File: config.mk
export PLATFORM = ihp-sg13g2
export DESIGN_NAME = mem_arbiter_flat
export DESIGN_NICKNAME = d
export VERILOG_FILES = /design/src/rtl/mem_arbiter_if.sv /design/src/rtl/mem_arbiter.sv /design/src/flat_wrapper.sv
export SDC_FILE = /design/constraint.sdc
export NUM_CORES = 1
export LEC_CHECK = 0
export ABC_AREA = 0
export ABC_CLOCK_PERIOD_IN_PS = 900
export BUFFER_PORTS_ARGS = -buffer_cell sg13g2_buf_1
export CAP_MARGIN = 20
export CORE_ASPECT_RATIO = 1.2
export CORE_UTILIZATION = 32
export DETAILED_ROUTE_END_ITERATION = 8
export PLACE_DENSITY = 0.79
export SETUP_SLACK_MARGIN = 0.02
export SKIP_LAST_GASP = 1
export SLEW_MARGIN = 20
export SYNTH_ARGS = -nofsm -noshare
export SYNTH_HDL_FRONTEND = slang
export SYNTH_SLANG_ARGS = --single-unit
File: constraint.sdc
create_clock -name clk -period 0.9 [get_ports clk]
set_input_delay 0.09 -clock clk [delete_from_list [all_inputs] [get_ports clk]]
set_output_delay 0.09 -clock clk [all_outputs]
set_load 0.05 [all_outputs]
File: src/rtl/mem_arbiter_if.sv
// Bus bundle joining the core's fetch and data ports, the memory arbiter and the
// single-port word memory. Addresses use big-endian bit numbering (bit 0 = MSB).
interface mem_arbiter_if #(
    parameter int MEMORY_DEPTH = 32768
);
    localparam int ADDR_W = $clog2(MEMORY_DEPTH);

    logic              if_req;
    logic [0:31]       if_addr;
    logic              if_ack;
    logic              if_rvalid;
    logic [31:0]       if_rdata;
    logic              if_err;

    logic              d_req;
    logic [0:31]       d_addr;
    logic [3:0]        d_wen;
    logic [31:0]       d_wdata;
    logic              d_ack;
    logic              d_rvalid;
    logic [31:0]       d_rdata;
    logic              d_err;

    logic [ADDR_W-1:0] mem_address;
    logic [3:0]        mem_wen;
    logic [31:0]       mem_write_data;
    logic [31:0]       mem_read_data;

    modport slave (
        input  if_req, if_addr, d_req, d_addr, d_wen, d_wdata, mem_read_data,
        output if_ack, if_rvalid, if_rdata, if_err,
        output d_ack, d_rvalid, d_rdata, d_err,
        output mem_address, mem_wen, mem_write_data
    );

    modport master (
        output if_req, if_addr, d_req, d_addr, d_wen, d_wdata, mem_read_data,
        input  if_ack, if_rvalid, if_rdata, if_err,
        input  d_ack, d_rvalid, d_rdata, d_err,
        input  mem_address, mem_wen, mem_write_data
    );
endinterface

File: src/rtl/mem_arbiter.sv
// Fetch/data arbiter for a single-port synchronous-read word memory, with starvation guard.
// Optional grant/conflict counters are built when MEM_ARB_PERF_EN is defined.
module mem_arbiter #(
    parameter int MEMORY_DEPTH = 32768,
    parameter int STARVE_LIMIT = 4
) (
    input  logic         clk,
    input  logic         rst,
    mem_arbiter_if.slave bus
`ifdef MEM_ARB_PERF_EN
    ,
    output logic [31:0]  perf_if_grants,
    output logic [31:0]  perf_d_grants,
    output logic [31:0]  perf_conflicts
`endif
);
    localparam int         ADDR_W = $clog2(MEMORY_DEPTH);
    localparam logic [3:0] LIMIT  = 4'(STARVE_LIMIT);

    typedef enum logic {
        OWN_FETCH = 1'b0,
        OWN_DATA  = 1'b1
    } owner_e;

    // Count cycles fetch waited while requesting; any grant or idle fetch clears it.
    function automatic logic [3:0] starve_step(input logic [3:0] cnt,
                                               input logic       req,
                                               input logic       won);
        if (!req || won)    return 4'd0;
        if (cnt >= LIMIT)   return LIMIT;
        return cnt + 4'd1;
    endfunction

    logic [ADDR_W-1:0] if_word;
    logic [ADDR_W-1:0] d_word;
    logic              if_oor;
    logic              d_oor;
    logic              d_is_write;
    logic              grant_if;
    logic              grant_d;

    logic [3:0]        starve_q, starve_d;
    logic [ADDR_W-1:0] addr_q, addr_d;
    logic              rd_valid_q, rd_valid_d;
    owner_e            rd_owner_q, rd_owner_d;
    logic              rd_err_q, rd_err_d;

    logic              fetch_resp;
    logic              data_resp;

    // Byte-offset bits are never used: only aligned word accesses exist.
    logic              unused_addr_lsbs;
    assign unused_addr_lsbs = ^{bus.if_addr[30:31], bus.d_addr[30:31]};

    always_comb begin
        if_word    = bus.if_addr[30-ADDR_W:29];
        d_word     = bus.d_addr[30-ADDR_W:29];
        if_oor     = |bus.if_addr[0:29-ADDR_W];
        d_oor      = |bus.d_addr[0:29-ADDR_W];
        d_is_write = |bus.d_wen;
    end

    always_comb begin
        grant_if = 1'b0;
        grant_d  = 1'b0;
        if (!rst) begin
            if (bus.d_req && !(bus.if_req && starve_q == LIMIT)) begin
                grant_d = 1'b1;
            end else if (bus.if_req) begin
                grant_if = 1'b1;
            end
        end
    end

    always_comb begin
        starve_d           = starve_step(starve_q, bus.if_req, grant_if);
        addr_d             = addr_q;
        bus.mem_wen        = 4'b0000;
        bus.mem_write_data = 32'h0;
        if (grant_d) begin
            addr_d             = d_word;
            bus.mem_write_data = bus.d_wdata;
            if (!d_oor) begin
                bus.mem_wen = bus.d_wen;
            end
        end else if (grant_if) begin
            addr_d = if_word;
        end
        bus.mem_address = addr_d;
    end

    always_comb begin
        rd_valid_d = grant_if || (grant_d && !d_is_write);
        rd_owner_d = grant_d ? OWN_DATA : OWN_FETCH;
        rd_err_d   = grant_d ? d_oor : if_oor;
    end

    always_ff @(posedge clk or posedge rst) begin
        if (rst) begin
            starve_q   <= 4'd0;
            addr_q     <= '0;
            rd_valid_q <= 1'b0;
            rd_owner_q <= OWN_FETCH;
            rd_err_q   <= 1'b0;
        end else begin
            starve_q   <= starve_d;
            addr_q     <= addr_d;
            rd_valid_q <= rd_valid_d;
            rd_owner_q <= rd_owner_d;
            rd_err_q   <= rd_err_d;
        end
    end

    // Response stage: read data arrives one cycle after the grant and goes to its owner only.
    assign fetch_resp = rd_valid_q && (rd_owner_q == OWN_FETCH);
    assign data_resp  = rd_valid_q && (rd_owner_q == OWN_DATA);

    assign bus.if_ack    = grant_if;
    assign bus.if_rvalid = fetch_resp;
    assign bus.if_rdata  = (fetch_resp && !rd_err_q) ? bus.mem_read_data : 32'h0;
    assign bus.if_err    = fetch_resp && rd_err_q;

    assign bus.d_ack     = grant_d;
    assign bus.d_rvalid  = data_resp;
    assign bus.d_rdata   = (data_resp && !rd_err_q) ? bus.mem_read_data : 32'h0;
    assign bus.d_err     = (data_resp && rd_err_q) || (grant_d && d_is_write && d_oor);

`ifdef MEM_ARB_PERF_EN
    function automatic logic [31:0] sat_inc32(input logic [31:0] v);
        return (v == 32'hFFFF_FFFF) ? v : v + 32'd1;
    endfunction

    logic [31:0] perf_if_q, perf_if_d;
    logic [31:0] perf_d_q, perf_d_d;
    logic [31:0] perf_conf_q, perf_conf_d;

    always_comb begin
        perf_if_d   = grant_if ? sat_inc32(perf_if_q) : perf_if_q;
        perf_d_d    = grant_d ? sat_inc32(perf_d_q) : perf_d_q;
        perf_conf_d = (bus.if_req && bus.d_req) ? sat_inc32(perf_conf_q) : perf_conf_q;
    end

    always_ff @(posedge clk or posedge rst) begin
        if (rst) begin
            perf_if_q   <= 32'h0;
            perf_d_q    <= 32'h0;
            perf_conf_q <= 32'h0;
        end else begin
            perf_if_q   <= perf_if_d;
            perf_d_q    <= perf_d_d;
            perf_conf_q <= perf_conf_d;
        end
    end

    assign perf_if_grants = perf_if_q;
    assign perf_d_grants  = perf_d_q;
    assign perf_conflicts = perf_conf_q;
`endif
endmodule

File: src/flat_wrapper.sv
// flat-port wrapper written by rule: the top's interface ports become plain ports
module mem_arbiter_flat 
#(
    parameter int MEMORY_DEPTH = 32768,
    parameter int STARVE_LIMIT = 4
)
  (clk, rst, bus_if_req, bus_if_addr, bus_d_req, bus_d_addr, bus_d_wen, bus_d_wdata, bus_mem_read_data, bus_if_ack, bus_if_rvalid, bus_if_rdata, bus_if_err, bus_d_ack, bus_d_rvalid, bus_d_rdata, bus_d_err, bus_mem_address, bus_mem_wen, bus_mem_write_data);
  mem_arbiter_if #(.MEMORY_DEPTH(MEMORY_DEPTH)) bus_i ();
  input  logic clk;
  input  logic rst;
  input wire logic [$bits(bus_i.if_req)-1:0] bus_if_req;
  input wire logic [$bits(bus_i.if_addr)-1:0] bus_if_addr;
  input wire logic [$bits(bus_i.d_req)-1:0] bus_d_req;
  input wire logic [$bits(bus_i.d_addr)-1:0] bus_d_addr;
  input wire logic [$bits(bus_i.d_wen)-1:0] bus_d_wen;
  input wire logic [$bits(bus_i.d_wdata)-1:0] bus_d_wdata;
  input wire logic [$bits(bus_i.mem_read_data)-1:0] bus_mem_read_data;
  output wire logic [$bits(bus_i.if_ack)-1:0] bus_if_ack;
  output wire logic [$bits(bus_i.if_rvalid)-1:0] bus_if_rvalid;
  output wire logic [$bits(bus_i.if_rdata)-1:0] bus_if_rdata;
  output wire logic [$bits(bus_i.if_err)-1:0] bus_if_err;
  output wire logic [$bits(bus_i.d_ack)-1:0] bus_d_ack;
  output wire logic [$bits(bus_i.d_rvalid)-1:0] bus_d_rvalid;
  output wire logic [$bits(bus_i.d_rdata)-1:0] bus_d_rdata;
  output wire logic [$bits(bus_i.d_err)-1:0] bus_d_err;
  output wire logic [$bits(bus_i.mem_address)-1:0] bus_mem_address;
  output wire logic [$bits(bus_i.mem_wen)-1:0] bus_mem_wen;
  output wire logic [$bits(bus_i.mem_write_data)-1:0] bus_mem_write_data;
  assign bus_i.if_req = bus_if_req;
  assign bus_i.if_addr = bus_if_addr;
  assign bus_i.d_req = bus_d_req;
  assign bus_i.d_addr = bus_d_addr;
  assign bus_i.d_wen = bus_d_wen;
  assign bus_i.d_wdata = bus_d_wdata;
  assign bus_i.mem_read_data = bus_mem_read_data;
  assign bus_if_ack = bus_i.if_ack;
  assign bus_if_rvalid = bus_i.if_rvalid;
  assign bus_if_rdata = bus_i.if_rdata;
  assign bus_if_err = bus_i.if_err;
  assign bus_d_ack = bus_i.d_ack;
  assign bus_d_rvalid = bus_i.d_rvalid;
  assign bus_d_rdata = bus_i.d_rdata;
  assign bus_d_err = bus_i.d_err;
  assign bus_mem_address = bus_i.mem_address;
  assign bus_mem_wen = bus_i.mem_wen;
  assign bus_mem_write_data = bus_i.mem_write_data;
  mem_arbiter #(.MEMORY_DEPTH(MEMORY_DEPTH), .STARVE_LIMIT(STARVE_LIMIT)) u_core (.clk(clk), .rst(rst), .bus(bus_i));
endmodule
==> out/metrics.yaml, run 1 <==
final_layout:
  seq_area_mm2: 0.00104
  n_antenna_cell: 0
  layout.filler_cells: 309
  postLayoutCoreUtil_pct: 84.7
  multiInputGateArea_mm2: 0.00204
  nNetsFinal: 692
  areaGrowthSynthToFinish_pct: 152
  stdcell_count: 557
  drive_above_1_share_pct: 49.0
logic_synthesis:
  yosys_most_used_dff: "dfrbpq_1"
  yosys_warnings: 1
  yosysTopAreaCell: "dfrbpq_1"
  ys_seq_elements: 21
  synth-xor-area-share_pct: 0.445
  syn_nets: 375
  syn_area_per_cell_um2: 13.7
  synth_area_leaders: "dfrbpq_1 (32%), and2_1 (29%), o21ai_1 (8.6%)"
  yosys.area.top_type_share_pct: 31.5
  synthTopCellsByCount: "and2_1 (103), o21ai_1 (31), dfrbpq_1 (21)"
  synthMuxAreaShare_pct: 0
  synth.most_common_cell: "and2_1"
  netlist_instances: 239
  synth_comb_area_leader: "simple AND/OR/NAND/NOR gates"
  synth.cell_area_mm2: 0.00326
  ys_types: 26
  synth_compound_area_share_pct: 10.4
  seq_area_frac_synth_pct: 31.5
  synth-simple-area-share_pct: 46.2
sta:
  max_freq_ghz: 0.790
  fin_crit_sh_pct: 141
  slew_viol_final: 0
  hold_viol: 0
  drv_fanout: 0
  tightest_slew_ps: 268
  setup-violations-final: 138
  min_period_ps: 1270
  worst_clock_skew_ps: 5.04
  relSlewSlack_pct: 89.3
  rsz0062_at_grt: "yes"
  tns_ps: -29910
  worst_slack_ps: -367
clock_tree:
  clock-root-buffer: "buf_4"
  clk_pin_slew_ps: 50
  htreeDepth: 2
  numCtsBuffers: 5
  cts.sinks: 21
  cts_hold_buf: 0
  clock_latency_ps: 190
  cts_tree: "built"
  clock_path_buffers: 2
place:
  place.gp.congestion: 0.637
  numPortBuffers: 252
  dp.cells: 524
  dpl.hpwl_mm: 15.0
  post-place-ws_ps: -187
pwr:
  seqPwrFrac_pct: 45.7
  ir_worst_vdd_mv: 9.93
  intPower_w: 0.00217
  power.share.switching_pct: 29.5
  p_sw_w: 0.000907
  p_clk_share_pct: 14.7
  power.total_w: 0.00308
  p_leak_nw: 240
  pwr_density_cell_mw_per_mm2: 375
  power_frac_comb_pct: 39.6
route:
  avgRoutedWirePerCell_um: 33.0
  wl_metal3_mm: 7.31
  dr_wl_metal4_mm: 1.06
  wl_mm: 18.4
  metal2_length_mm: 10.0
  drt-initial-drc-count: 282
  viasPerCell: 5.34
  first_pass_iters: 4
  vias: 2975
  drc: 0
  antenna_left: 0
floorplan:
  start_util_pct: 33.6
  dieArea_mm2: 0.0185
  ios: 257
  rows: 28
  die_h_um: 146
  die_w_um: 127
  taps: 0
  design.core.area_mm2: 0.00970
global_routing:
  grt_max_degree: 9
  grt_pass1_wl_mm: 26.0
  grt_use_total_pct: 13.2
  grt_antenna_before_repair: 0
  overflow: 0
  first_global_vias: 2949
worst_hold_path:
  hold_path_depth: 3
  min_path_type: "in2reg"
  hp-start: "bus_d_addr[16]"
  min_to: "u_core.addr_q[14]"
outcome:
  status: "finished with violations"
  violations: "setup timing"
critical_path:
  critPathRequiredTime_ps: 810
  cpMostUsedCell: "buf_8"
  crit_family: "buffers and inverters"
  cp-start-kind: "register"
  path_depth: 7
  cp_slowest_stage_delay_ps: 200
  cp_data_arrival_time_ps: 1180
  r2r-start: "u_core.starve_q[0]"
  rr_worst_depth: 10
  path_buf_inv: 3
  crit_chain: "nor2_2 > buf_1 > a21oi_2 > buf_8 > nor3_2 > o21ai_1 > buf_8"
  path_max_fanout: 8
  r2r_slack_ps: -310
  worst_r2r_endpoint: "u_core.addr_q[2]"
  crit_type: "reg2out"
  cp-end-kind: "primary output"
  cp_slowest_cell: "dfrbpq_2"
run:
  maxCapViolations: 0
-- worst max path at each step --
stage                                   from               endpoint  slack [ps]
after floorplan           u_core.starve_q[0]      u_core.addr_q[10]        -390
after global placement            bus_if_req     bus_mem_address[6]        -100
after detailed placement  u_core.starve_q[2]    bus_mem_address[13]        -190
after CTS                 u_core.starve_q[2]  bus_mem_write_data[7]        -320
after global routing      u_core.starve_q[0]    bus_mem_address[13]        -440
final                     u_core.starve_q[0]    bus_mem_address[10]        -370
-- power by group through the flow --
stage | registers (W) | clock network [W] | logic (W)
6_report | 0.00141 | 0.000453 | 0.00122
5_1_grt | 0.00141 | 0.000489 | 0.00128
4_1_cts | 0.00140 | 0.000446 | 0.00117
3_5_place_dp | 0.00141 | 0 | 0.00113
3_3_place_gp | 0.00141 | 0 | 0.00109
2_1_floorplan | 0.00141 | 0 | 0.000514
-- area by class of cell --
class	count	share of cell area [%]
clock buffers	5	0.883
clock inverters	3	0.199
inverters	7	0.618
multi-input cells	194	24.9
flip-flops and latches	21	12.6
repair buffers	327	60.8
-- metrics by stage --
| step | hold WS [ps] | instance area (um^2) |
|---|---|---|
| finish | 104 | 8220 |
| global route | 95.1 | 8220 |
| CTS | 101 | 8010 |
| detailed placement | 306 | 7450 |
| global placement | 299 | 7450 |
| floorplan | 177 | 3490 |
-- cells in the final DEF (no fill, tap or decap), drive strengths merged --
cell type / n
nand2: 16
dfrbpq: 21
nand2b: 2
o21ai: 31
nor2b: 2
xnor2: 1
nor3: 20
a21o: 2
nand3b: 1
and4: 1
and2: 103
nor2: 4
nand4: 1
a21oi: 3
inv: 10
nor4: 7
buf: 332
-- registers in the layout, summed over array words and instances (netlist names) --
register and flops:
u_core.addr_q 15, u_core.starve_q 3, u_core.rd_err_q 1, u_core.rd_owner_q 1
u_core.rd_valid_q 1
-- worst reg2reg max path: stages, from the launching register on --
cell	delay, ps
dfrbpq_2	200
nor2_2	40
buf_1	70
a21oi_2	170
buf_2	130
nor3_1	40
o21ai_1	160
buf_1	110
buf_1	60
buf_1	70
buf_1	60
-- per-layer routing --
layer   global-route usage [%]  up-vias  part of all wire [%]
Metal1                       -     1437                     -
Metal2                    36.6     1388                    54
Metal3                    17.8      146                    40
Metal4                   0.374        4                   5.8
Metal5                       0        -                 0.098
-- repair_timing --
| action | CTS | global route |
|---|---|---|
| endpoints found under the setup margin | 136 | 141 |
| setup buffers | 21 | 8 |
| resized for setup | 40 | 31 |
| pin swaps | 29 | 15 |
-- kinds of logic (layout without fill, tap and decap cells) --
kind of cell           after synthesis  in the layout
XOR/XNOR                             1              1
buffers and inverters               24            342
flip-flops                          21             21
AND/OR/NAND/NOR                    157            157
AO/OA/AOI/OAI                       36             36
No activity file was read; power rests on OpenSTA's default activity.
==> inputs of run 2 (changes only) <==
--- a/config.mk
+++ b/config.mk
@@ -12,6 +12,7 @@
 export CORE_ASPECT_RATIO = 1.2
 export CORE_UTILIZATION = 32
 export DETAILED_ROUTE_END_ITERATION = 8
+export GPL_TIMING_DRIVEN = 0
 export PLACE_DENSITY = 0.79
 export SETUP_SLACK_MARGIN = 0.02
 export SKIP_LAST_GASP = 1
==> out/metrics.yaml, run 2 (synthesized netlist as in run 1, its figures left out) <==
clock_tree:
  cts_tree: "built"
  clock_path_buffers: 2
  clock_latency_ps: 190
  htreeDepth: 2
  cts.sinks: 21
  numCtsBuffers: 5
  clock-root-buffer: "buf_4"
  clk_pin_slew_ps: 40
global_routing:
  first_global_vias: 3073
  grt_pass1_wl_mm: 27.2
  overflow: 0
  grt_use_total_pct: 14.1
  grt_max_degree: 9
  grt_antenna_before_repair: 0
floorplan:
  ios: 257
  taps: 0
  dieArea_mm2: 0.0185
  die_w_um: 127
  design.core.area_mm2: 0.00970
  die_h_um: 146
  start_util_pct: 33.6
  rows: 28
critical_path:
  cp_data_arrival_time_ps: 1290
  rr_worst_depth: 12
  path_max_fanout: 8
  critPathRequiredTime_ps: 810
  crit_start: "u_core.starve_q[2]"
  crit_type: "reg2out"
  path_depth: 9
  r2r_slack_ps: -280
  cp_slowest_cell: "dfrbpq_2"
  cp_slowest_stage_delay_ps: 190
  path_buf_inv: 5
  crit_family: "buffers and inverters"
  r2r-start: "u_core.starve_q[2]"
  cpMostUsedCell: "buf_16"
  crit_chain: "and2_1 > a21o_1 > buf_8 > buf_16 > buf_16 > buf_16 > o21ai_1 > o21ai_1 > buf_4"
  cp-start-kind: "register"
  cp-end-kind: "primary output"
final_layout:
  stdcell_count: 556
  nNetsFinal: 691
  areaGrowthSynthToFinish_pct: 165
  final_cell_area_mm2: 0.00866
  postLayoutCoreUtil_pct: 89.3
  layout.filler_cells: 281
  reg.largest.list: "u_core.addr_q x15, u_core.starve_q x3"
  largest-register: "u_core.addr_q"
  final_common_cell: "buf_1"
  drive_above_1_share_pct: 53.2
  layout_common_cells: "buf_1 (156), buf_8 (116), and2_2 (82), o21ai_1 (31), buf_16 (26)"
  n_antenna_cell: 0
  largest_reg_flops: 15
place:
  dpl.hpwl_mm: 12.1
  placed_area_mm2: 0.00547
  numPortBuffers: 252
  dp.cells: 511
  place.gp.congestion: 0.628
route:
  viasPerCell: 5.64
  dr_wl_metal4_mm: 1.76
  antenna_left: 0
  drt-initial-drc-count: 353
  wl_metal3_mm: 7.54
  first_pass_iters: 5
  wl_mm: 20.0
  drc: 0
  avgRoutedWirePerCell_um: 36.0
  vias: 3136
  metal2_length_mm: 10.7
outcome:
  status: "finished with violations"
  violations: "setup timing"
pwr:
  power_frac_comb_pct: 40.8
  intPower_w: 0.00220
  p_leak_nw: 227
  p_clk_share_pct: 14.0
  ir_worst_vdd_mv: 11.4
  p_sw_w: 0.000886
  power.share.switching_pct: 28.7
  pwr_density_cell_mw_per_mm2: 356
  seqPwrFrac_pct: 45.2
  power.total_w: 0.00309
worst_hold_path:
  hold_path_depth: 3
  hp-start: "bus_d_addr[10]"
  min_path_type: "in2reg"
sta:
  drv_fanout: 0
  tightest_slew_ps: 313
  setup-violations-final: 139
  worst_clock_skew_ps: 5.67
  worst_slack_ps: -484
  slew_viol_final: 0
  tns_ps: -38890
  fin_crit_sh_pct: 154
  relSlewSlack_pct: 87.5
  max_freq_ghz: 0.723
  min_period_ps: 1380
  hold_viol: 0
  rsz0062_at_grt: "yes"
run:
  maxCapViolations: 0
-- run 2: changes by cell type in the layout (fill, tap and decap cells not counted), moves of 4 or more --
| cell | before | now |
|---|---|---|
| buf_16 | 8 | 26 |
| buf_1 | 163 | 156 |
| buf_4 | 9 | 21 |
| nor3_1 | 5 | 9 |
| and2_2 | 72 | 82 |
| nand2_1 | 15 | 4 |
| buf_8 | 139 | 116 |
| nor3_2 | 15 | 11 |
| nand2_2 | 1 | 12 |
| and2_1 | 31 | 21 |
-- run 2: repair_timing --
action	in CTS	in global routing
pin swaps	39	29
endpoints found under the setup margin	137	141
cloned	0	0
gates resized for setup	414	76
hold buffers	0	0
setup buffers	54	20
-- run 2: layer usage --
metal	GRT usage, %	share of wire [%]	vias to the layer above
Metal2	39.0	54	1520
Metal1	-	-	1427
Metal4	2.12	8.8	0
Metal3	17.7	38	189
Metal5	0	0	-
-- run 2: path summary, 6_finish.rpt --
check / to
max: bus_mem_address[11]
min: u_core.addr_q[8]
max reg2reg: u_core.addr_q[1]
min reg2reg: u_core.addr_q[9]
max in group asynchronous: u_core.addr_q[6]
min in group asynchronous: u_core.addr_q[2]
-- run 2: final cells by class --
cell class	count	area (um^2)	share of cell area, %
repair buffers	318	5110	59.0
inverters	7	74.4	0.859
multi-input cells	194	2080	24.0
flip-flops and latches	21	1040	12.0
clock inverters	3	16.3	0.188
plain buffers	8	276	3.18
clock buffers	5	72.6	0.838
-- run 2: per-stage QoR --
step                      hold slack [ps]  setup slack, ps
final                                88.6             -484
after global routing                 76.9             -543
after CTS                            74.6             -398
after detailed placement              267             -674
after global placement                260             -217
after floorplan                       177             -387
-- run 2: power by group through the flow --
| stage | logic (W) | clock network, W | registers (W) |
|---|---|---|---|
| floorplan | 0.000514 | 0 | 0.00141 |
| global placement | 0.000776 | 0 | 0.00141 |
| detailed placement | 0.000802 | 0 | 0.00141 |
| CTS | 0.00112 | 0.000429 | 0.00140 |
| global route | 0.00132 | 0.000492 | 0.00140 |
| finish | 0.00126 | 0.000432 | 0.00140 |
-- run 2: worst min-delay path, stage by stage --
cell,delay [ps]
buf_1,60
nand2_2,30
o21ai_1,60
==> inputs of run 3 (changes only) <==
==> constraint.sdc (replaced) <==
create_clock -name clk -period 0.9 [get_ports clk]
set_input_delay 0.09 -clock clk [delete_from_list [all_inputs] [get_ports clk]]
set_output_delay 0.09 -clock clk [all_outputs]
set_load 0.005 [all_outputs]
==> out/metrics.yaml, run 3 (synthesized netlist as in run 1, its figures left out) <==
route:
  dr_wl_metal4_um: 406
  wl_metal3_mm: 7.18
  viasPerCell: 5.00
  metal2_length_mm: 7.57
  drc: 0
  first_pass_iters: 4
  vias: 2807
  antenna_left: 0
  drt-initial-drc-count: 195
  wl_mm: 15.2
  avgRoutedWirePerCell_um: 27.0
global_routing:
  grt_pass1_wl_mm: 20.6
  overflow: 0
  grt_use_total_pct: 10.0
  metal4_usage_pct: 0.125
  grt_max_degree: 9
  grt_antenna_before_repair: 0
  gr-usage-metal3_pct: 16.6
  gr-max-usage-layer: "Metal2"
  first_global_vias: 2807
  grtUsagemetal2_pct: 24.1
pwr:
  pwr_density_cell_mw_per_mm2: 383
  p_leak_nw: 267
  ir_worst_vdd_mv: 8.26
  power.total_w: 0.00254
sta:
  fin_crit_sh_pct: 141
  worst_clock_skew_ps: 5.41
  relSlewSlack_pct: 90.1
  hold_viol: 0
  tightest_slew_ps: 248
  rsz0062_at_grt: "yes"
  max_freq_ghz: 0.790
  min_period_ps: 1270
  worst_slack_ps: -366
  drv_fanout: 0
  tns_ps: -28520
  setup-violations-final: 139
  slew_viol_final: 0
clock_tree:
  clock_path_buffers: 2
  clk_pin_slew_ps: 40
  numCtsBuffers: 5
  htreeDepth: 2
  cts.sinks: 21
  clock_latency_ps: 190
  cts_hold_buf: 0
  cts_tree: "built"
  clock-root-buffer: "buf_4"
run:
  maxCapViolations: 0
final_layout:
  nNetsFinal: 696
  drive_above_1_share_pct: 33.7
  largest-register: "u_core.addr_q"
  largest_reg_flops: 15
  final_common_cell: "buf_1"
  n_antenna_cell: 0
  stdcell_count: 561
  layout.filler_cells: 459
  layout_common_cells: "buf_1 (180), buf_2 (115), and2_1 (103), o21ai_1 (31)"
  areaGrowthSynthToFinish_pct: 103
  reg.largest.list: "u_core.addr_q x15, u_core.starve_q x3"
critical_path:
  crit_type: "reg2out"
  cp-start-kind: "register"
  cp_slowest_stage_delay_ps: 190
  crit_family: "buffers and inverters"
  crit_chain: "and2_1 > a21o_1 > buf_8 > buf_16 > buf_1 > buf_8 > o21ai_1 > o21ai_1 > buf_2"
  path_max_fanout: 4
  path_buf_inv: 5
  cp_slowest_cell: "dfrbpq_2"
  critPathRequiredTime_ps: 810
  cp_data_arrival_time_ps: 1180
  cp-end-kind: "primary output"
worst_hold_path:
  min_path_type: "in2reg"
floorplan:
  design.core.area_mm2: 0.00970
  rows: 28
  start_util_pct: 33.6
  dieArea_mm2: 0.0185
  ios: 257
  die_h_um: 146
  die_w_um: 127
  taps: 0
place:
  dp.cells: 511
  numPortBuffers: 252
  place.gp.congestion: 0.636
  dpl.hpwl_mm: 11.9
outcome:
  status: "finished with violations"
  violations: "setup timing"
[run 3: final cells by class]
cell class,instances,area [um^2],area share (%)
Buffer,13,428,6.46
Clock buffer,5,72.6,1.10
Clock inverter,3,16.3,0.246
Inverter,7,56.2,0.849
Multi-Input combinational cell,194,1920,28.9
Sequential cell,21,1030,15.6
Timing Repair Buffer,318,3100,46.8
[run 3: report_power, final]
part	total [W]	switching (W)	internal (W)
clock network	0.000420	0.000205	0.000214
logic	0.000720	0.000315	0.000405
registers	0.00140	0.0000229	0.00137
total	0.00254	0.000543	0.00199
[run 3: what timing repair did]
action | 4_1_cts | 5_1_grt
setup buffers | 47 | 16
endpoints found under the setup margin | 136 | 141
resized for setup | 122 | 88
pin swaps | 32 | 27
[run 3: worst register-to-register path, stage delays in order, from the launching register on]
cell      delay (ps)
dfrbpq_2         190
and2_1            70
a21o_1           120
buf_8             90
buf_16            80
buf_1             80
buf_8             80
nor2_2            80
buf_1             90
buf_2             70
a21oi_1           20
[run 3: worst paths after layout]
check                              startpoint                  to  slack, ps  cells after the start
setup / recovery           u_core.starve_q[2]  bus_mem_address[1]       -370                      9
hold / removal                  bus_d_addr[5]    u_core.addr_q[3]         70                      3
setup reg to reg           u_core.starve_q[2]     u_core.rd_err_q       -180                     10
hold reg to reg             u_core.addr_q[10]   u_core.addr_q[10]        370                      2
max in group asynchronous                 rst   u_core.addr_q[11]        240                      4
min in group asynchronous                 rst  u_core.starve_q[2]        340                      3
[run 3: metal layers]
layer   share of wire [%]  up-vias
Metal2                 50     1272
Metal1                  -     1446
Metal4                2.7        0
Metal3                 47       89
Metal5                  0        -
[run 3: stage by stage]
step | worst slack [ps] | hold WS (ps) | cell area (um^2) | utilization [%]
finish | -366 | 71.7 | 6630 | 68.3
floorplan | 54.9 | 177 | 3260 | -
global placement | -85.5 | 261 | 5090 | 52.5
detailed placement | -519 | 266 | 5240 | 54.0
CTS | -355 | 65.7 | 6150 | 63.4
global route | -457 | 66.2 | 6630 | 68.3
